**src/rtl/fifo_buffer_ext.sv**
```systemverilog
// rtl/fifo_buffer_ext.sv - synchronous elastic FIFO with occupancy, threshold flags, FWFT, flush and sticky error
module fifo_buffer_ext #(
    parameter int WL     = 8,
    parameter int DEPTH  = 8,
    parameter int AF_LVL = DEPTH - 2,
    parameter int AE_LVL = 2,
    parameter int FWFT   = 0
) (
    input  logic                           CLK,
    input  logic                           RST,
    input  logic                           wReq,
    input  logic                           rReq,
    input  logic [WL-1:0]                  din,
    input  logic                           Flush,
    input  logic                           ErrClr,
    output logic [WL-1:0]                  dout,
    output logic                           Full,
    output logic                           Empty,
    output logic                           AlmostFull,
    output logic                           AlmostEmpty,
    output logic [$clog2(DEPTH+1)-1:0]     Count,
    output logic                           Overflow,
    output logic                           Underflow,
    output logic                           Error
);
    localparam int CW = $clog2(DEPTH + 1);
    localparam int AW = $clog2(DEPTH);
    localparam logic [CW-1:0] L_DEPTH = CW'(DEPTH);
    localparam logic [CW-1:0] L_AF    = CW'(AF_LVL);
    localparam logic [CW-1:0] L_AE    = CW'(AE_LVL);
    localparam logic [AW-1:0] L_LAST  = AW'(DEPTH - 1);

    logic [WL-1:0] r_mem [DEPTH];
    logic [AW-1:0] r_wr_ptr;
    logic [AW-1:0] r_rd_ptr;
    logic [CW-1:0] r_count;
    logic [WL-1:0] r_dout;
    logic          r_ov;
    logic          r_un;
    logic          r_err;

    logic          w_rd_ok;
    logic          w_wr_ok;
    logic          w_reject;

    // A write into a full FIFO is legal when a pop frees the slot in the same cycle.
    assign w_rd_ok  = rReq && (r_count != '0);
    assign w_wr_ok  = wReq && ((r_count != L_DEPTH) || w_rd_ok);
    assign w_reject = (wReq && !w_wr_ok) || (rReq && !w_rd_ok);

    always_ff @(posedge CLK) begin
        if (RST && !Flush && w_wr_ok) begin
            r_mem[r_wr_ptr] <= din;
        end
    end

    always_ff @(posedge CLK) begin
        if (!RST) begin
            r_wr_ptr <= '0;
            r_rd_ptr <= '0;
            r_count  <= '0;
            r_dout   <= '0;
            r_ov     <= 1'b0;
            r_un     <= 1'b0;
            r_err    <= 1'b0;
        end else if (Flush) begin
            r_wr_ptr <= '0;
            r_rd_ptr <= '0;
            r_count  <= '0;
            r_ov     <= 1'b0;
            r_un     <= 1'b0;
            if (ErrClr) begin
                r_err <= 1'b0;
            end
        end else begin
            if (w_wr_ok) begin
                r_wr_ptr <= (r_wr_ptr == L_LAST) ? '0 : r_wr_ptr + 1'b1;
            end
            if (w_rd_ok) begin
                r_rd_ptr <= (r_rd_ptr == L_LAST) ? '0 : r_rd_ptr + 1'b1;
                if (FWFT == 0) begin
                    r_dout <= r_mem[r_rd_ptr];
                end
            end
            case ({w_wr_ok, w_rd_ok})
                2'b10:   r_count <= r_count + 1'b1;
                2'b01:   r_count <= r_count - 1'b1;
                default: r_count <= r_count;
            endcase
            r_ov <= wReq && !w_wr_ok;
            r_un <= rReq && !w_rd_ok;
            // A new event outranks a clear arriving on the same edge.
            if (w_reject) begin
                r_err <= 1'b1;
            end else if (ErrClr) begin
                r_err <= 1'b0;
            end
        end
    end

    assign dout        = (FWFT != 0) ? r_mem[r_rd_ptr] : r_dout;
    assign Count       = r_count;
    assign Full        = (r_count == L_DEPTH);
    assign Empty       = (r_count == '0);
    assign AlmostFull  = (r_count >= L_AF);
    assign AlmostEmpty = (r_count <= L_AE);
    assign Overflow    = r_ov;
    assign Underflow   = r_un;
    assign Error       = r_err;
endmodule

```
**config.mk**
```make
export PLATFORM = asap7
export DESIGN_NAME = fifo_buffer_ext
export DESIGN_NICKNAME = d
export VERILOG_FILES = /design/src/rtl/fifo_buffer_ext.sv
export SDC_FILE = /design/constraint.sdc
export NUM_CORES = 1
export LEC_CHECK = 0
export ABC_AREA = 0
export BUFFER_PORTS_ARGS = -buffer_cell BUFx2_ASAP7_75t_R
export CAP_MARGIN = 20
export CORE_MARGIN = 1.2
export CORE_UTILIZATION = 40
export CORNER = TC
export DETAILED_ROUTE_END_ITERATION = 12
export GPL_TIMING_DRIVEN = 0
export PLACE_DENSITY_LB_ADDON = 0.12
export SYNTH_ARGS = -nofsm -noshare
export SYNTH_HDL_FRONTEND = slang
export SYNTH_SLANG_ARGS = --single-unit
```
**constraint.sdc**
```tcl
# times in ps, capacitances in fF
create_clock -name CLK -period 530 [get_ports CLK]
set_clock_uncertainty 20 [all_clocks]
set_input_delay 159 -clock CLK [delete_from_list [all_inputs] [get_ports CLK]]
set_output_delay 159 -clock CLK [all_outputs]
set_load 0.5 [all_outputs]
```
==> results.yml, run 1 <==
global_route:
  grt_overflow: 0
  grtUsagem2: 0.174
  top_usage_layer: "M2"
  globalRoutem4Util: 0.0167
  grt_pass1_wl_mm: 1.83
  grt_usage: 0.0710
  grt_pass1_vias: 3479
  grt_max_degree: 14
  use_m3: 0.131
setup_path:
  r2r.worst_path.cells: 11
  path_cells: "BUFx2 > INVx1 > OR2x2 > BUFx3 > NOR2x1 > FAx1 > OR5x2 > OA211x2 > XNOR2x2 > AND2x2"
  r2r-start: "Count[2]"
  r2r_slack_ps: 130
  slowest_stage: "OR5x2"
  worstSetupPathType: "in2reg"
  endpoint: "Count[2]"
  endpoint_kind: "register"
  cp.required_ps: 562
  timing.rr.end: "Count[2]"
  worstSetupStartpointType: "input pin"
  cpPeakStageDelay_ps: 58
  worst-path-max-fanout: 7
  worstPathArrival_ps: 454
  crit_path_start: "rReq"
final_layout:
  syn_to_final_growth_pct: 11.8
  fillers: 727
  antenna_cells: 0
  final_area_sq_um: 65.2
  multi_input_area_sq_um: 28.1
  layout-drive-gt1-share: 0.383
  register_area_sq_um: 24.8
  fin_nets: 496
  post-route-util: 0.458
job:
  max-cap-violations: 0
yosys:
  synth_common_cells: "DFFHQNx1, NAND2x1, INVx1, OA21x2, OA211x2"
  synthArstFlopShare: 0
  synth-simple-area-share: 0.242
  synthTopCellsByArea: "DFFHQNx1, NAND2x1, OA211x2, OA21x2, NOR2x1"
  syn_nets: 454
  ys_ff_latch: 85
  ys_seq_area_frac: 0.425
  synth_compound_area_frac: 0.213
  synth_most_common_cell: "DFFHQNx1"
  netlist_area_sq_um: 58.3
  synth_warnings: 1
  yosysUniqueCellTypes: 32
  ys.flop_type: "DFFHQNx1"
  synth.top_cell.area_share: 0.425
  yosys.area_share.xor_xnor: 0.0222
  synthAdderAreaFrac: 0.00350
  syn_area_per_cell_sq_um: 0.133
  synthCells: 439
  synth_top_area_cell: "DFFHQNx1"
  synth_comb_area_leader: "simple AND/OR/NAND/NOR gates"
cts:
  cts_resized: 0
  cts_buffers: 9
  cts_buffer_depth: 2
  cts_htree_levels: 3
  cts.clk_slew.worst_paths_ps: 25
  cts_tree: "built"
  ctsHoldBuffers: 0
  clkSinkCount: 85
  cts_setup_buffers: 0
  clk_latency_ps: 66
  clock-root-buffer: "BUFx4"
sta:
  period_needed_ps: 422
  grt_setup_unrepaired: "no"
  setup_tns_ps: 0
  fmax_ghz: 2.37
  worst_slack_ps: 108
  hold_violations: 0
  slew_headroom: 0.790
  timing.final.crit_share: 0.796
  tightest_slew_ps: 67.1
  setup_viol: 0
  slew_viol_final: 0
floorplan:
  io_pins: 33
  rows: 44
  core_area_sq_um: 142
  die_x_um: 14.5
  start_util: 0.410
  die_h_um: 14.5
  dieArea_sq_um: 210
placed_design:
  numPortBuffers: 31
  placed_area_sq_um: 63.2
  place_congestion: 0.550
  post-place-ws_ps: 39.0
  dp_hpwl_um: 854
run_status:
  outcome: "completed"
hold_path:
  hp-class: "reg2reg"
  worstHoldStart: "r_mem[1][6]"
power_and_ir_drop:
  power.leakage_nw: 63.9
  powerDensity_nw_per_um2: 6430
  vdd_drop_max_uv: 1480
route:
  num_vias: 3852
  wire_per_inst_um: 2.07
  drtIter0Drc: 54
  viasPerCell: 6.71
  routed_wl_mm: 1.19
  drc: 0
  antenna_left: 0
  drtPass1Iterations: 3
==> worst max-delay path, delay by kind of cell <==
| family | cells | cell delay, ps |
|---|---|---|
| AND/OR/NAND/NOR | 4 | 124 |
| buffers and inverters | 3 | 73 |
| AO/OA/AOI/OAI | 1 | 40 |
| XOR/XNOR | 1 | 29 |
| adder cells (fa/ha/maj) | 1 | 27 |
==> layout make-up <==
class                           instances  share of cell area
Clock buffer                           15              0.0304
Clock inverter                          1             0.00112
Timing Repair Buffer                   31              0.0346
Inverter                               56              0.0378
Buffer                                 27              0.0465
Sequential cell                        85               0.380
Tap cell                               88              0.0393
Multi-Input combinational cell        271               0.430
==> routing by layer <==
layer | wire length (um) | vias to the layer above
M3 | 543 | 156
M2 | 548 | 2118
M1 | - | 1542
M6 | 0 | 0
M4 | 63 | 36
M7 | 0 | -
M5 | 35 | 0
==> how the worst min path moves through the flow <==
| stage | end | slack, ps | cells after the start |
|---|---|---|---|
| CTS | r_mem[5][0] | 45 | 2 |
| floorplan | r_mem[1][5] | 44 | 2 |
| detailed placement | r_mem[1][6] | 45 | 2 |
| finish | r_mem[1][6] | 45 | 2 |
| global placement | r_mem[5][7] | 45 | 2 |
| global route | r_mem[7][4] | 46 | 2 |
==> flip-flops by register name (all words and copies together), names as in the netlist <==
name,flops
Underflow,1
Overflow,1
dout,8
Count,4
r_wr_ptr,3
r_mem,64
Error,1
r_rd_ptr,3
==> stage by stage <==
| stage | std cells | total power [mW] | hold slack [ps] |
|---|---|---|---|
| floorplan | 439 | 0.280 | 43.9 |
| global placement | 558 | 0.292 | 45.2 |
| detailed placement | 558 | 0.293 | 45.3 |
| CTS | 574 | 0.422 | 45.3 |
| global route | 574 | 0.432 | 46.4 |
| finish | 574 | 0.420 | 45.1 |
==> placed cells by master (no fill, tap or decap), types with 6 or more instances in the layout <==
cell      count
INVx1        55
BUFx6f       14
AO22x1        8
AO21x1       21
BUFx4         9
AO21x2        6
BUFx2        42
NOR2x1       29
OA21x2       41
XNOR2x2       6
NAND2x1      75
OR4x1         9
AND2x2       10
OA211x2      36
DFFHQNx1     85
==> power breakdown <==
| group | switching, mW | leakage (nW) | internal, mW |
|---|---|---|---|
| clock | 0.0653 | 2.65 | 0.0700 |
| combinational | 0.0276 | 42.6 | 0.0355 |
| sequential | 0.0106 | 18.6 | 0.211 |
==> cell families (layout without fill, tap and decap cells) <==
kind of cell             after synthesis  in the layout
XOR/XNOR                               8              8
AO/OA/AOI/OAI                        115            115
flip-flops                            85             85
AND/OR/NAND/NOR                      147            147
buffers and inverters                 83            130
adder cells (fa/ha/maj)                1              1
Power figures use the tool's default switching activity.
==> inputs of run 2 (changes only) <==
Clock period 530 ps to 390 ps, I/O delays scaled along.
==> run 2 against run 1 <==
  * Clock-buffer cell count down 3
  * Largest cell class unchanged
  * Wire length down 0.25%
  * Non-clock buffer count up 7
  * Register-to-register slack worse by 110 ps
==> results.yml, run 2 (synthesis gave the netlist of run 1 again) <==
setup_path:
  cpPeakStageDelay_ps: 57
  path_cells: "BUFx6f > BUFx3 > AND3x2 > AND2x2 > BUFx2"
  worstPathArrival_ps: 232
  worstSetupStartpointType: "register"
  worstSetupPathType: "reg2out"
  cp.required_ps: 253
  slowest_stage: "DFFHQNx1"
  endpoint_kind: "output port"
  worst-path-max-fanout: 5
final_layout:
  final_area_sq_um: 66.3
  layout_common_cells: "DFFHQNx1, NAND2x1, INVx1, BUFx2, OA21x2"
  final_common_cell: "DFFHQNx1"
  syn_to_final_growth_pct: 13.6
  largest_register: "r_mem"
  largest_reg_flops: 64
  layout-drive-gt1-share: 0.400
  multi_input_area_sq_um: 28.2
  fin_nets: 503
  fillers: 739
  register_area_sq_um: 24.8
  antenna_cells: 0
cts:
  cts_buffers: 9
  cts.clk_slew.worst_paths_ps: 27
  cts_htree_levels: 3
  clk_latency_ps: 66
  clock-root-buffer: "BUFx4"
  ctsHoldBuffers: 0
  cts_tree: "built"
  cts_buffer_depth: 2
  clkSinkCount: 85
floorplan:
  die_x_um: 14.5
  rows: 44
  die_h_um: 14.5
  dieArea_sq_um: 210
  core_area_sq_um: 142
  io_pins: 33
  start_util: 0.410
sta:
  period_needed_ps: 369
  tightest_slew_ps: 65.3
  slew_headroom: 0.796
  setup_viol: 0
  grt_setup_unrepaired: "no"
  hold_violations: 0
  timing.final.crit_share: 0.947
  slew_viol_final: 0
  fmax_ghz: 2.71
global_route:
  grt_max_degree: 16
  grt_pass1_vias: 3533
  grt_pass1_wl_mm: 1.83
  grt_overflow: 0
  grt_usage: 0.0709
route:
  routed_wl_mm: 1.19
  drtIter0Drc: 75
  antenna_left: 0
  num_vias: 3897
  drtPass1Iterations: 3
  drc: 0
  viasPerCell: 6.71
  wire_per_inst_um: 2.04
placed_design:
  place_congestion: 0.535
  placed_area_sq_um: 63.3
  numPortBuffers: 31
  dp_hpwl_um: 846
power_and_ir_drop:
  vdd_drop_max_uv: 1930
  power.leakage_nw: 65.5
  power.total_mw: 0.576
  powerDensity_nw_per_um2: 8700
run_status:
  outcome: "completed"
job:
  max-cap-violations: 0
hold_path:
  hp-class: "reg2reg"
[run 2: worst paths after layout]
| path | from | to | slack (ps) | cells after the start |
|---|---|---|---|---|
| max | Count[0] | Full | 21 | 5 |
| min reg2reg | r_mem[7][2] | r_mem[7][2] | 45 | 2 |
| min | r_mem[7][2] | r_mem[7][2] | 45 | 2 |
| max reg2reg | Count[0] | Count[2] | 22 | 11 |
[run 2: power breakdown]
group          leakage [nW]  switching (mW)  internal, mW
sequential             18.7          0.0142         0.286
combinational          44.1          0.0387        0.0505
clock                  2.73          0.0977        0.0888
total                  65.5           0.151         0.426
[run 2: repair_timing]
item / CTS / global route
gates resized for setup: 2 / 1
endpoints found under the setup margin: 1 / 1
setup buffers: 1 / 7
pin swaps: 1 / 1
[run 2: stage by stage]
step,setup slack [ps],hold slack (ps),setup TNS (ps),cells,util
floorplan,1.61,43.9,0,439,-
global placement,-42.8,45.3,-42.8,558,0.444
detailed placement,-42.7,45.3,-42.7,558,0.444
CTS,0.854,45.0,0,575,0.461
global route,8.73,46.3,0,581,0.465
finish,20.7,44.8,0,581,0.465
[run 2: final cells by class]
class / instances / area share
inverter: 56 / 0.0374
tap: 88 / 0.0387
buffer: 26 / 0.0444
multi-input combinational: 271 / 0.426
clock buffer: 12 / 0.0253
clock inverter: 4 / 0.00924
timing repair buffer: 39 / 0.0447
sequential: 85 / 0.374
[run 2: layer usage]
metal / wire (um) / vias up / track usage / share of wire
M1: - / 1556 / - / -
M2: 544 / 2149 / 0.176 / 0.46
M3: 533 / 156 / 0.129 / 0.45
M4: 70 / 36 / 0.0169 / 0.059
M5: 39 / 0 / 0.0263 / 0.033
M6: 0 / 0 / 0 / 0
M7: 0 / - / 0 / 0
[run 2: critical path: cells and delay by family, from the launching register on]
family,cells,cell delay [ps]
AND/OR/NAND/NOR,2,53
flip-flops,1,57
buffers and inverters,3,56
==> inputs of run 3 (changes only) <==
Settings changed: CORE_UTILIZATION 40 to 59.
Clock period 390 ps to 440 ps, I/O delays scaled along.
==> run 3 against run 2 <==
  * Critical path depth grew 6
  * Clock-buffer cell count grew 2
  * Setup slack better by 14 ps
  * Design area decreased by 1.8%
  * Sequential power decreased by 11%
  * Wire length is 6.9% lower
  * Clock power is 4% lower
  * Sequential share of layout area rose by 0.65 points
  * Total power shrank 9.6%
  * First-iteration DRC count grew 37%
  * Largest cell class unchanged
==> results.yml, run 3 (synthesis gave the netlist of run 1 again) <==
cts:
  clkSinkCount: 85
  clk_latency_ps: 70
  cts_buffer_depth: 2
  clock-root-buffer: "BUFx2"
  ctsHoldBuffers: 0
  cts_htree_levels: 3
  cts.clk_slew.worst_paths_ps: 43
  cts_tree: "built"
  cts_setup_buffers: 0
  cts_resized: 0
  cts_buffers: 9
run_status:
  outcome: "completed"
placed_design:
  post-place-ws_ps: -23.1
  dp_hpwl_um: 791
  numPortBuffers: 31
  place_congestion: 0.561
final_layout:
  antenna_cells: 0
  final_common_cell: "DFFHQNx1"
  largest_register: "r_mem"
  fin_nets: 496
  largest_reg_flops: 64
  layout-drive-gt1-share: 0.383
  post-route-util: 0.677
  layout_common_cells: "DFFHQNx1, NAND2x1, INVx1, BUFx2, OA21x2"
  syn_to_final_growth_pct: 11.5
sta:
  worst_slack_ps: 34.7
  whs_ps: 43.1
  grt_setup_unrepaired: "no"
  setup_viol: 0
  hold_violations: 0
  slew_viol_final: 0
  timing.final.crit_share: 0.921
  slew_headroom: 0.795
  setup_tns_ps: 0
  fmax_ghz: 2.47
  tightest_slew_ps: 65.6
  period_needed_ps: 405
route:
  num_vias: 3856
  wire_per_inst_um: 1.98
  drtPass1Iterations: 4
  routed_wl_mm: 1.11
  drtIter0Drc: 103
  wl_m2_um: 438
  drc: 0
  antenna_left: 0
  highest_layer: "M5"
  viasPerCell: 6.91
  wl_m4_um: 113
  wl_m3_um: 527
global_route:
  grt_pass1_vias: 3470
  grt_pass1_wl_mm: 1.75
  grt_max_degree: 15
  grt_usage: 0.0919
  grt_overflow: 0
setup_path:
  worst-path-max-fanout: 6
  endpoint_kind: "register"
  worstPathArrival_ps: 449
  worstSetupStartpointType: "register"
  cp.required_ps: 484
  worstSetupPathType: "reg2reg"
floorplan:
  dieArea_sq_um: 152
  die_h_um: 12.3
  io_pins: 33
  core_area_sq_um: 96.1
  rows: 36
  die_x_um: 12.3
  start_util: 0.607
job:
  max-cap-violations: 0
power_and_ir_drop:
  power.total_mw: 0.521
  power.leakage_nw: 64.4
  vdd_drop_max_uv: 3990
  powerDensity_nw_per_um2: 8010
hold_path:
  hp-class: "reg2reg"
## run 3: changes by cell type in the layout (fill, tap and decap cells not counted), moves of 2 or more
cell / delta
BUFx2: +9
BUFx4: -9
BUFx3: -7
BUFx24: +2
DFFHQNx1: +2
DFFHQNx2: -2
## run 3: layer usage
metal	vias to the layer above	track usage
M7	-	0
M6	0	0
M5	0	0.0258
M4	30	0.0306
M3	192	0.177
M2	2091	0.216
M1	1543	-
## run 3: area by class of cell
type                       instances  area, sq um
sequential                        85         24.8
tap                               72         2.10
fill                             543         31.0
timing repair buffer              31         2.26
clock inverter                     2        0.146
inverter                          56         2.46
buffer                            27         3.03
clock buffer                      14         2.20
multi-input combinational        271         28.1
## run 3: final timing paths
path,start,endpoint,slack (ps),depth (start not counted)
min reg2reg,r_mem[5][4],r_mem[5][4],43,2
max reg2reg,Count[2],Count[2],35,11
max,Count[2],Count[2],35,11
min,r_mem[5][4],r_mem[5][4],43,2
## run 3: per-stage QoR
stage	instance area (sq um)	instances
after global routing	65.1	558
after global placement	62.7	542
after detailed placement	62.7	542
after floorplan	58.3	439
after CTS	65.1	558
final	65.1	558
## run 3: critical path, cell delays in order (launching register included)
cell and delay (ps):
DFFHQNx1 85, AND4x1 40, BUFx3 22, OR2x2 20
BUFx3 24, NOR2x1 17, FAx1 34, INVx1 15
OR4x1 37, OA211x2 37, XNOR2x2 29, AND2x2 19
## run 3: report_power, final
group | internal (mW) | switching (mW) | total, mW
combinational | 0.0427 | 0.0329 | 0.0757
clock | 0.0979 | 0.0813 | 0.179
sequential | 0.253 | 0.0133 | 0.266
